## config.mk

```make
export PLATFORM = ihp-sg13g2
export DESIGN_NAME = pc_sequencer
export DESIGN_NICKNAME = d
export VERILOG_FILES = /design/src/rtl/pc_sequencer.sv
export SDC_FILE = /design/constraint.sdc
export NUM_CORES = 1
export LEC_CHECK = 0
export ABC_AREA = 1
export BUFFER_PORTS_ARGS = -buffer_cell sg13g2_buf_2
export CORE_MARGIN = 20
export CORE_UTILIZATION = 50
export CTS_CLUSTER_SIZE = 6
export DETAILED_ROUTE_END_ITERATION = 6
export PLACE_DENSITY = 0.89
export REMOVE_ABC_BUFFERS = 1
export SLEW_MARGIN = 30
export SYNTH_ARGS = -nofsm -noshare
export SYNTH_HDL_FRONTEND = slang
export SYNTH_SLANG_ARGS = --single-unit
```

## constraint.sdc

```tcl
create_clock -name clock -period 4.4 [get_ports clock]
set_clock_uncertainty 0.1 [all_clocks]
set_input_delay 0.88 -clock clock [delete_from_list [all_inputs] [get_ports clock]]
set_output_delay 0.88 -clock clock [all_outputs]
set_load 0.03 [all_outputs]
```

## src/rtl/pc_sequencer.sv

```systemverilog
// pc_sequencer: program-counter sequencer handling fetch handshake, stall, branch, jump and halt.
// Optional build macro ALIGN_CHECK_EN: forces word-aligned redirect targets and halts on misalignment.
`default_nettype none

module pc_sequencer #(
    parameter logic [31:0] RESET_VECTOR = 32'h0000_0000,
    parameter int          TIMEOUT      = 16,
    parameter int          CNT_W        = 5
) (
    input  logic        clock,
    input  logic        reset,
    input  logic [31:0] pc_in,
    output logic [31:0] next_pc,
    output logic        imem_req,
    input  logic        imem_ack,
    output logic        instr_valid,
    input  logic        stall,
    input  logic        branch_taken,
    input  logic [31:0] branch_target,
    input  logic        jump,
    input  logic [31:0] jump_target,
    input  logic        halt,
    input  logic        resume,
    output logic        halted,
    output logic        fetch_err,
`ifdef ALIGN_CHECK_EN
    output logic        align_err,
`endif
    output logic [31:0] instr_count
);

    typedef enum logic [1:0] {
        S_BOOT   = 2'd0,
        S_FETCH  = 2'd1,
        S_ISSUE  = 2'd2,
        S_HALTED = 2'd3
    } state_t;

    state_t             state, state_nx;
    logic [CNT_W-1:0]   tmo_cnt, tmo_nx;
    logic               err_set, err_clr, count_inc;
    logic [31:0]        redirect_pc;
    logic               redirect_sel;

`ifdef ALIGN_CHECK_EN
    logic               align_set;
    logic               redirect_mis;
`endif

    always_comb begin
        state_nx     = state;
        next_pc      = pc_in;
        tmo_nx       = '0;
        err_set      = 1'b0;
        err_clr      = 1'b0;
        count_inc    = 1'b0;
        redirect_sel = 1'b0;
        redirect_pc  = jump ? jump_target : branch_target;
`ifdef ALIGN_CHECK_EN
        align_set    = 1'b0;
        redirect_mis = |redirect_pc[1:0];
        redirect_pc  = {redirect_pc[31:2], 2'b00};
`endif
        case (state)
            S_BOOT: begin
                next_pc  = RESET_VECTOR;
                state_nx = S_FETCH;
            end
            S_FETCH: begin
                // A late ack on the timeout cycle still counts as success.
                if (imem_ack) begin
                    state_nx = S_ISSUE;
                end else if (tmo_cnt == CNT_W'(TIMEOUT - 1)) begin
                    state_nx = S_HALTED;
                    err_set  = 1'b1;
                end else begin
                    tmo_nx = tmo_cnt + 1'b1;
                end
            end
            S_ISSUE: begin
                if (stall) begin
                    state_nx = S_ISSUE;
                end else if (halt) begin
                    state_nx  = S_HALTED;
                    count_inc = 1'b1;
                end else if (jump || branch_taken) begin
                    redirect_sel = 1'b1;
                    next_pc      = redirect_pc;
                    state_nx     = S_FETCH;
                    count_inc    = 1'b1;
`ifdef ALIGN_CHECK_EN
                    if (redirect_mis) begin
                        state_nx  = S_HALTED;
                        align_set = 1'b1;
                    end
`endif
                end else begin
                    next_pc   = pc_in + 32'd4;
                    state_nx  = S_FETCH;
                    count_inc = 1'b1;
                end
            end
            S_HALTED: begin
                if (resume && !halt) begin
                    state_nx = S_FETCH;
                    err_clr  = 1'b1;
                end
            end
            default: begin
                state_nx = S_BOOT;
                next_pc  = RESET_VECTOR;
            end
        endcase
    end

    always_ff @(posedge clock or posedge reset) begin
        if (reset) begin
            state       <= S_BOOT;
            tmo_cnt     <= '0;
            fetch_err   <= 1'b0;
            instr_count <= 32'd0;
        end else begin
            state   <= state_nx;
            tmo_cnt <= tmo_nx;
            if (err_set) begin
                fetch_err <= 1'b1;
            end else if (err_clr) begin
                fetch_err <= 1'b0;
            end
            if (count_inc) begin
                instr_count <= instr_count + 32'd1;
            end
        end
    end

`ifdef ALIGN_CHECK_EN
    always_ff @(posedge clock or posedge reset) begin
        if (reset) begin
            align_err <= 1'b0;
        end else if (align_set) begin
            align_err <= 1'b1;
        end else if (err_clr) begin
            align_err <= 1'b0;
        end
    end
`endif

    assign imem_req    = (state == S_FETCH);
    assign instr_valid = (state == S_ISSUE);
    assign halted      = (state == S_HALTED);

    // redirect_sel only marks the redirect path for readability in waves.
    logic unused_sel;
    assign unused_sel = redirect_sel;

endmodule

`default_nettype wire
```

==> results.md, run 1 <==
* Initial DRT Pass Iterations at 4
* Achievable frequency at 234 MHz
* Pwr dens at 158 mW/mm²
* Max rail drop VDD at 0.00327 V
* Cell row count at 28
* Via count at 4075
* GRT Overall Usage at 10.4%
* Sequential fraction of the synthesis area at 33.0%
* Syn. warnings at 1
* Via-to-Cell Ratio at 5.76
* # Taps at 0
* Global-route wire length before repair at 26.0 mm
* Hold Slack at 184 ps
* Netlist cell types at 26
* Mapped Avg Cell Area at 11.8 µm²
* Setup TNS at 0 ps
* Metal4 wire len at 917 µm
* CTS buffer count at 9
* Final Wtd Congestion at 0.571
* Critical path arrival at 3280 ps
* Initial antenna violation count at 0
* CTS root buf: buf_4
* Longest Clk Path Bufs at 2
* Mapped Cells at 503
* Reg clk slew, reported paths at 40 ps
* Max-cap violations at 0
* H-tree depth reported by CTS at 3
* Initial Util at 51.7%
* Max Transition Viols Final at 0
* IO Pins at 172
* Yosys top cell area share at 33.0%
* # setup viols final at 0
* Critical path peak fanout at 4
* Least-Margin Pin Slew at 329 ps
* Antenna cells at 0
* Wl on Metal2 at 8.58 mm
* Type of the tightest min-delay check: flop to flop
* Element type at the critical path end: primary output
* Final Util at 68.1%
* Port Buffers at 171
* Clock latency on the worst-skew pair at 220 ps
* Fin crit share at 96.9%
* Critical path type: input pin to primary output
* Seq cells post-synth at 40
* Max-slew headroom at 86.9%
* Total core area at 0.0115 mm²
* Net count reported at finish at 813
* WL Metal3 at 7.96 mm
* DRC Markers at 0
* Final Hold Fails at 0
* Clk sink count at 40
* Area growth from synthesis to layout at 31.8%
* Synth area leaders: dfrbpq_1, nand2_1, a21oi_1
* Die H at 149 µm
* Hold-fix buffers, CTS at 0
* 1st-iter DRT viols at 309
* Share of cells above drive strength 1 at 28.7%
* Final ANT Viol Nets at 0
* Synth Flop Type: dfrbpq_1
* Netlist Area Pre-Place at 0.00593 mm²
* Die width at 149 µm
* Dpl hpwl at 14.8 mm
* WL/cell at 24.7 µm
* GRT Residual Overflow at 0
* Crit path required time at 3420 ps
* Detailed Route WL at 17.5 mm
* CP startpoint kind: input pin
* Final min period at 4260 ps
* Finished Cell Area at 0.00782 mm²
* Status: finished, final reports clean
* Lkg Pwr at 267 nW
* Die area at 0.0222 mm²
* CTS tree: done
* Vias in the first global route at 4038
* Largest net degree at the start of global routing at 9
* Tot Pwr at 0.00124 W
* Cell area after placement at 0.00760 mm²
* Max-fanout violation count at 0
* Leading area contributor after synthesis: dfrbpq_1
## layer usage
| metal | track usage (%) | vias to the layer above | share of wire [%] |
|---|---|---|---|
| Metal5 | 0 | - | 0.069 |
| Metal4 | 0.866 | 2 | 5.2 |
| Metal1 | - | 2099 | - |
| Metal3 | 16.4 | 130 | 46 |
| Metal2 | 25.4 | 1844 | 49 |
## stage by stage
step           instances  worst slack, ps
5_1_grt              707            -48.8
3_5_place_dp         689             8.95
3_3_place_gp         689              199
2_1_floorplan        482              471
4_1_cts              698             3.17
6_report             707              135
## synth_stat cells (2+ instances only)
master,number
a21oi_1,56
a221oi_1,2
a22oi_1,10
buf_1,21
dfrbpq_1,40
inv_1,71
inv_2,3
nand2_1,86
nand2_2,3
nand2b_1,9
nand3_1,51
nand4_1,10
nor2_1,32
nor2_2,2
nor2b_1,5
nor3_1,8
nor3_2,8
o21ai_1,52
xnor2_1,22
xor2_1,6
## logic make-up (layout without fill, tap and decap cells)
group / after synthesis / count (layout) / share of synthesized area, %
DFF: 40 / 40 / 33.0
buffers and inverters: 96 / 300 / 9.75
xor gates and xnor gates: 28 / 28 / 6.85
AOI/OAI and AO/OA: 121 / 121 / 19.0
and+or+nand+nor: 218 / 218 / 31.3
## layout make-up
| cell class | count | area (µm²) |
|---|---|---|
| clock buffers | 9 | 131 |
| fillers | 616 | 3660 |
| inverters | 75 | 426 |
| flip-flops and latches | 40 | 1960 |
| multi-input cells | 367 | 3420 |
| repair buffers | 216 | 1890 |
## critical path, cell delays in order
cell and delay (ps):
buf_2 60, inv_1 70, nor4_2 180, nand3_1 120, buf_4 110, nor3_2 100
nand2_2 90, nor2_2 80, nand2_2 70, nor2_1 110, nand2_2 90, nor2_2 80
nand3_1 130, nor3_2 180, nand4_1 140, buf_2 120, nor2_1 80, nand2_1 110
o21ai_1 120, nand2_1 70, nand2_1 40, nand2_1 50, o21ai_1 40, buf_2 140
## report_power, final
group	total, W	internal, W	switching [W]
clock	0.000151	0.0000749	0.0000755
sequential	0.000561	0.000536	0.0000250
combinational	0.000524	0.000175	0.000349
## registers in the layout, summed over array words and instances, names as in the netlist
signal and flops:
tmo_cnt 5, instr_count 32, fetch_err 1, state 2
## repair_timing
item                                    CTS  global route
resized for setup                         0             3
setup buffers                             0             9
endpoints found under the setup margin    0             6
## cells in the final DEF (no fill, tap or decap)
cell | Yosys | final
nor2_1 | 32 | 32
a22oi_1 | 10 | 10
nor2_2 | 2 | 2
nor2b_1 | 5 | 5
xor2_1 | 6 | 6
dfrbpq_1 | 40 | 40
and3_1 | 1 | 1
o21ai_1 | 52 | 52
a21oi_1 | 56 | 56
nor4_2 | 0 | 1
nand4_1 | 10 | 10
nand3b_1 | 1 | 1
inv_2 | 3 | 3
nand3_1 | 51 | 51
nor3_2 | 8 | 9
nand2_1 | 86 | 85
xnor2_1 | 22 | 22
nand2_2 | 3 | 4
buf_1 | 21 | 43
a221oi_1 | 2 | 2
inv_1 | 71 | 71
inv_8 | 1 | 1
buf_2 | 0 | 172
buf_4 | 0 | 10
nor3_1 | 8 | 7
a21o_1 | 1 | 1
and2_2 | 1 | 1
nand2b_1 | 9 | 9
## worst paths after layout
kind                       depth (start not counted)  slack [ps]              end       startpoint
max                                               24         140      next_pc[29]         pc_in[7]
min                                                1         180  instr_count[31]  instr_count[31]
max reg2reg                                       14        1380  instr_count[31]   instr_count[0]
min reg2reg                                        1         180  instr_count[31]  instr_count[31]
max in group asynchronous                          4        2780  instr_count[30]            reset
min in group asynchronous                          2         860  instr_count[16]            reset
Power figures use the tool's default switching activity.
==> inputs of run 2 (changes only) <==
Settings changed: PLACE_DENSITY 0.89 to default, PLACE_DENSITY_LB_ADDON from default to 0.08.
==> results.md, run 2 (synthesis results as in run 1) <==
* R2r endpoint: instr_count[31] (unchanged)
* Max rail drop VDD at 0.00274 V (was 0.00327 V)
* CP startpoint kind: input pin (unchanged)
* Biggest register: instr_count (unchanged)
* Die area at 0.0222 mm² (unchanged)
* Fin crit share at 97.1% (was 96.9%)
* Critical path peak fanout at 4 (unchanged)
* Max-cap violations at 0 (unchanged)
* Final Wtd Congestion at 0.550 (was 0.571)
* WL Metal3 at 7.46 mm (was 7.96 mm)
* Final ANT Viol Nets at 0 (unchanged)
* WL/cell at 23.0 µm (was 24.7 µm)
* Max-fanout violation count at 0 (unchanged)
* Worst hold start: tmo_cnt[0] (was instr_count[31])
* H-tree depth reported by CTS at 3 (unchanged)
* Die H at 149 µm (unchanged)
* Vias in the first global route at 3903 (was 4038)
* Least-Margin Pin Slew at 352 ps (was 329 ps)
* Commonest non-fill, non-tap cell in the layout: buf_2 (unchanged)
* Final min period at 4270 ps (was 4260 ps)
* Total core area at 0.0115 mm² (unchanged)
* Type of the tightest min-delay check: flop to flop (unchanged)
* Via count at 4032 (was 4075)
* Max FFs per register at 32 (unchanged)
* Top flop regs: instr_count (32), tmo_cnt (5), state (2) (unchanged)
* # setup viols final at 0 (unchanged)
* Share of cells above drive strength 1 at 28.9% (was 28.7%)
* R2R setup slack at 1420 ps (was 1380 ps)
* GRT Overall Usage at 9.73% (was 10.4%)
* Reg clk slew, reported paths at 40 ps (about the same)
* Port Buffers at 171 (unchanged)
* Clock latency on the worst-skew pair at 220 ps (about the same)
* 1st-iter DRT viols at 228 (was 309)
* Finished Cell Area at 0.00796 mm² (was 0.00782 mm²)
* Largest net degree at the start of global routing at 9 (unchanged)
* CTS root buf: buf_4 (unchanged)
* Clk sink count at 40 (unchanged)
* Die width at 149 µm (unchanged)
* Metal4 wire len at 727 µm (was 917 µm)
* Crit path required time at 3420 ps (about the same)
* # Taps at 0 (unchanged)
* Tot Pwr at 0.00124 W (about the same)
* Global-route wire length before repair at 24.5 mm (was 26.0 mm)
* Reg2reg start: instr_count[0] (unchanged)
* Hold EP: tmo_cnt[0] (was instr_count[31])
* Longest Clk Path Bufs at 2 (unchanged)
* Pwr dens at 156 mW/mm² (was 158 mW/mm²)
* IO Pins at 172 (unchanged)
* Critical path arrival at 3290 ps (was 3280 ps)
* WHS Path Cells at 1 (unchanged)
* DRC Markers at 0 (unchanged)
* Wl on Metal2 at 8.27 mm (was 8.58 mm)
* Cell area after placement at 0.00758 mm² (was 0.00760 mm²)
* Final Hold Fails at 0 (unchanged)
* Worst-case reg-to-reg path depth at 14 (unchanged)
* Initial antenna violation count at 0 (unchanged)
* GRT Residual Overflow at 0 (unchanged)
* CTS buffer count at 9 (unchanged)
* Cell row count at 28 (unchanged)
* Area growth from synthesis to layout at 34.1% (was 31.8%)
* Via-to-Cell Ratio at 5.63 (was 5.76)
* Achievable frequency at 234 MHz (about the same)
* Antenna cells at 0 (unchanged)
* Max-slew headroom at 86.0% (was 86.9%)
* Commonest non-fill, non-tap cells in the layout: buf_2, nand2_1, inv_1, a21oi_1, buf_1 (was buf_2, nand2_1, inv_1, a21oi_1, o21ai_1)
* Net count reported at finish at 822 (was 813)
* Detailed Route WL at 16.5 mm (was 17.5 mm)
* Initial Util at 51.7% (unchanged)
* Critical path type: input pin to primary output (unchanged)
* Initial DRT Pass Iterations at 4 (unchanged)
* CTS tree: done (unchanged)
* Dpl hpwl at 14.0 mm (was 14.8 mm)
* Setup TNS at 0 ps (unchanged)
* Element type at the critical path end: primary output (unchanged)
* Lkg Pwr at 253 nW (was 267 nW)
* Max Transition Viols Final at 0 (unchanged)
* Status: finished, final reports clean (unchanged)
-- run 2: changes by cell type in the layout (fill, tap and decap cells not counted) --
cell     delta
nand2_1     -3
nor2_2      +2
buf_1      +10
buf_2       -5
buf_8       +4
nor2_1      -2
nand2_2     +3
-- run 2: routing by layer --
metal	part of all wire, %	global-route usage (%)
Metal2	50	24.9
Metal3	45	15.1
Metal4	4.4	0.106
Metal5	0	0
-- run 2: worst max-delay path by stage --
stage          startpoint     endpoint  slack, ps  depth (start not counted)
3_3_place_gp     pc_in[4]  next_pc[29]         70                         22
6_report         pc_in[2]  next_pc[30]        130                         23
4_1_cts          pc_in[4]  next_pc[29]         10                         23
3_5_place_dp     pc_in[4]  next_pc[29]        -70                         22
2_1_floorplan    pc_in[8]  next_pc[29]        470                         20
5_1_grt          pc_in[6]  next_pc[29]        -60                         23
-- run 2: report_power, final --
part	internal [W]	switching, W
clock network	0.0000748	0.0000746
registers	0.000536	0.0000243
logic	0.000183	0.000345
total	0.000794	0.000444
-- run 2: layout make-up --
| class | count | area (µm²) |
|---|---|---|
| inverters | 75 | 426 |
| repair buffers | 225 | 2010 |
| multi-input cells | 367 | 3440 |
| clock buffers | 9 | 131 |
| flip-flops and latches | 40 | 1960 |
| fillers | 654 | 3520 |
-- run 2: timing repair --
action / in CTS / in global routing
pin swaps: 1 / 17
endpoints found under the hold margin: 0 / 0
endpoints found under the setup margin: 4 / 7
setup buffers: 2 / 18
gates resized for setup: 0 / 14
hold buffers: 0 / 0
-- run 2: metrics by stage --
step / hold slack (ps) / cells / worst slack (ps) / utilization, %
after floorplan: 146 / 482 / 471 / -
after global placement: 159 / 687 / 67.8 / 66.0
after detailed placement: 165 / 687 / -65.5 / 66.0
after CTS: 177 / 698 / 9.61 / 67.3
after global routing: 195 / 716 / -59.3 / 69.3
final: 179 / 716 / 129 / 69.3
-- run 2: worst max-delay path, stage by stage --
cell and delay, ps:
buf_8 50, nand3_1 130, nor2_2 130, nand3_1 190, nor3_2 150, nand2_2 90
nor2_2 80, nand2_2 80, nor2_2 80, nand2_2 80, nor2_2 80, nand3_1 170
nor3_2 190, nand4_1 120, buf_2 120, nor3_2 140, buf_1 110, a21oi_1 60
nand2b_1 90, nand2_1 40, nand3_1 70, nand2_1 50, buf_4 110
==> inputs of run 3 (changes only) <==
Settings changed: REMOVE_ABC_BUFFERS 1 to default.
==> results.md, run 3 (synthesis results as in run 1) <==
* Max FFs per register at 32 (unchanged)
* Dpl hpwl at 14.2 mm (was 14.0 mm)
* RSZ-0062 raised after global routing: false
* Cell row count at 28 (unchanged)
* Element type at the critical path end: primary output (unchanged)
* Type of the tightest min-delay check: flop to flop (unchanged)
* R2R setup slack at 1480 ps (was 1420 ps)
* Final Wtd Congestion at 0.547 (was 0.550)
* Status: finished, final reports clean (unchanged)
* Critical path type: input pin to primary output (unchanged)
* R2r endpoint: instr_count[31] (unchanged)
* Global-route wire length before repair at 25.0 mm (was 24.5 mm)
* Detailed Route WL at 16.6 mm (was 16.5 mm)
* Post-Place Cells at 686 (was 687)
* Final std cells w/o fill at 702 (was 716)
* Longest Clk Path Bufs at 2 (unchanged)
* Port Buffers at 171 (unchanged)
* Commonest non-fill, non-tap cells in the layout: buf_2, nand2_1, inv_1, a21oi_1, o21ai_1 (was buf_2, nand2_1, inv_1, a21oi_1, buf_1)
* Least-Margin Pin Slew at 338 ps (was 352 ps)
* WHS Path Cells at 1 (unchanged)
* Clock latency on the worst-skew pair at 220 ps (about the same)
* Final ANT Viol Nets at 0 (unchanged)
* Initial Util at 51.7% (unchanged)
* Hold-fix buffers, CTS at 0 (unchanged)
* Lkg Pwr at 258 nW (was 253 nW)
* Max-fanout violation count at 0 (unchanged)
* Largest net degree at the start of global routing at 9 (unchanged)
* Biggest register: instr_count (unchanged)
* Via count at 3956 (was 4032)
* GRT Overall Usage at 9.90% (was 9.73%)
* Commonest non-fill, non-tap cell in the layout: buf_2 (unchanged)
* Synthesized Nets at 607
* Crit path required time at 3420 ps (about the same)
* Total core area at 0.0115 mm² (unchanged)
* Clk sink count at 40 (unchanged)
* CP startpoint kind: input pin (unchanged)
* H-tree depth reported by CTS at 3 (unchanged)
* Vias in the first global route at 3916 (was 3903)
* Die H at 149 µm (unchanged)
* Critical path arrival at 3240 ps (was 3290 ps)
* Area growth from synthesis to layout at 30.9% (was 34.1%)
* Top flop regs: instr_count (32), tmo_cnt (5), state (2) (unchanged)
* CTS root buf: buf_4 (unchanged)
* Max Transition Viols Final at 0 (unchanged)
* WL/cell at 23.6 µm (was 23.0 µm)
* # setup viols final at 0 (unchanged)
* GRT Residual Overflow at 0 (unchanged)
* Final Util at 67.7% (was 69.3%)
* Max-slew headroom at 86.5% (was 86.0%)
* Pwr dens at 158 mW/mm² (was 156 mW/mm²)
* Net count reported at finish at 808 (was 822)
* DRC Markers at 0 (unchanged)
* Max rail drop VDD at 0.00161 V (was 0.00274 V)
* Initial antenna violation count at 0 (unchanged)
* Achievable frequency at 237 MHz (was 234 MHz)
* Die area at 0.0222 mm² (unchanged)
* Antenna cells at 0 (unchanged)
* Worst hold start: tmo_cnt[0] (unchanged)
* Via-to-Cell Ratio at 5.64 (was 5.63)
* Die width at 149 µm (unchanged)
* Critical path peak fanout at 6 (was 4)
* CTS tree: done (unchanged)
* IO Pins at 172 (unchanged)
* Final Hold Fails at 0 (unchanged)
* 1st-iter DRT viols at 253 (was 228)
* Reg2reg start: instr_count[0] (unchanged)
* Max-cap violations at 0 (unchanged)
* CTS buffer count at 9 (unchanged)
* Worst-case reg-to-reg path depth at 14 (unchanged)
* Fin crit share at 95.9% (was 97.1%)
* Initial DRT Pass Iterations at 4 (unchanged)
* Reg clk slew, reported paths at 40 ps (about the same)
* # Taps at 0 (unchanged)
* Share of cells above drive strength 1 at 28.6% (was 28.9%)
* Final min period at 4220 ps (was 4270 ps)
* Hold EP: tmo_cnt[0] (unchanged)
[run 3: cell types whose count changed in the layout (fill, tap and decap cells not counted), moves of 3 or more]
cell / before / now
buf_1: 53 / 40
buf_2: 167 / 171
buf_8: 4 / 0
nand2_1: 82 / 85
nand2_2: 7 / 4
[run 3: metrics by stage]
stage | hold WS [ps] | setup slack [ps] | power, W | TNS (ps) | cell area (µm²)
finish | 174 | 183 | 0.00122 | 0 | 7770
global route | 197 | 22.6 | 0.00129 | 0 | 7770
CTS | 176 | 34.9 | 0.00123 | 0 | 7710
detailed placement | 165 | -16.8 | 0.00108 | -31.7 | 7570
global placement | 158 | 129 | 0.00107 | 0 | 7570
floorplan | 146 | 478 | 0.000878 | 0 | 5930
[run 3: timing repair]
item | in CTS | in global routing
endpoints found under the setup margin | 2 | 6
resized for setup | 0 | 3
setup buffers | 1 | 6
pin swaps | 1 | 5
[run 3: report_power, final]
part	total [W]	switching (W)	internal, W
Combinational	0.000517	0.000343	0.000174
Clock	0.000150	0.0000752	0.0000749
Sequential	0.000558	0.0000216	0.000536
Total	0.00122	0.000439	0.000785
[run 3: how the worst max path moves through the flow]
stage | from | end | cells after the start
floorplan | pc_in[8] | next_pc[29] | 20
global route | pc_in[6] | next_pc[31] | 22
global placement | pc_in[4] | next_pc[29] | 22
CTS | pc_in[4] | next_pc[31] | 22
finish | pc_in[8] | next_pc[31] | 22
detailed placement | pc_in[4] | next_pc[31] | 22
[run 3: worst max-delay path: stages]
cell	delay, ps
buf_2	50
inv_1	80
nor4_1	190
nand3_1	180
nor3_2	130
nand2_2	90
nor2_2	80
nand2_2	70
nor2_1	120
nand2_2	90
nor2_2	80
nand3_1	150
nor3_2	160
nand4_1	190
nor3_2	190
nand3_1	140
nand2_1	50
nand3_1	70
nand2_1	50
nand2_1	50
nand2_1	40
buf_2	120
[run 3: layout make-up]
| class | instances | area, µm² |
|---|---|---|
| multi-input cells | 367 | 3410 |
| fillers | 679 | 3710 |
| flip-flops and latches | 40 | 1960 |
| inverters | 75 | 426 |
| clock buffers | 9 | 131 |
| repair buffers | 211 | 1840 |
[run 3: per-layer routing]
layer   vias up  GRT usage [%]  routed length (µm)
Metal3      108           15.0                7120
Metal2     1748           25.9                9020
Metal5        -              0                   0
Metal1     2100              -                   -
Metal4        0              0                 439
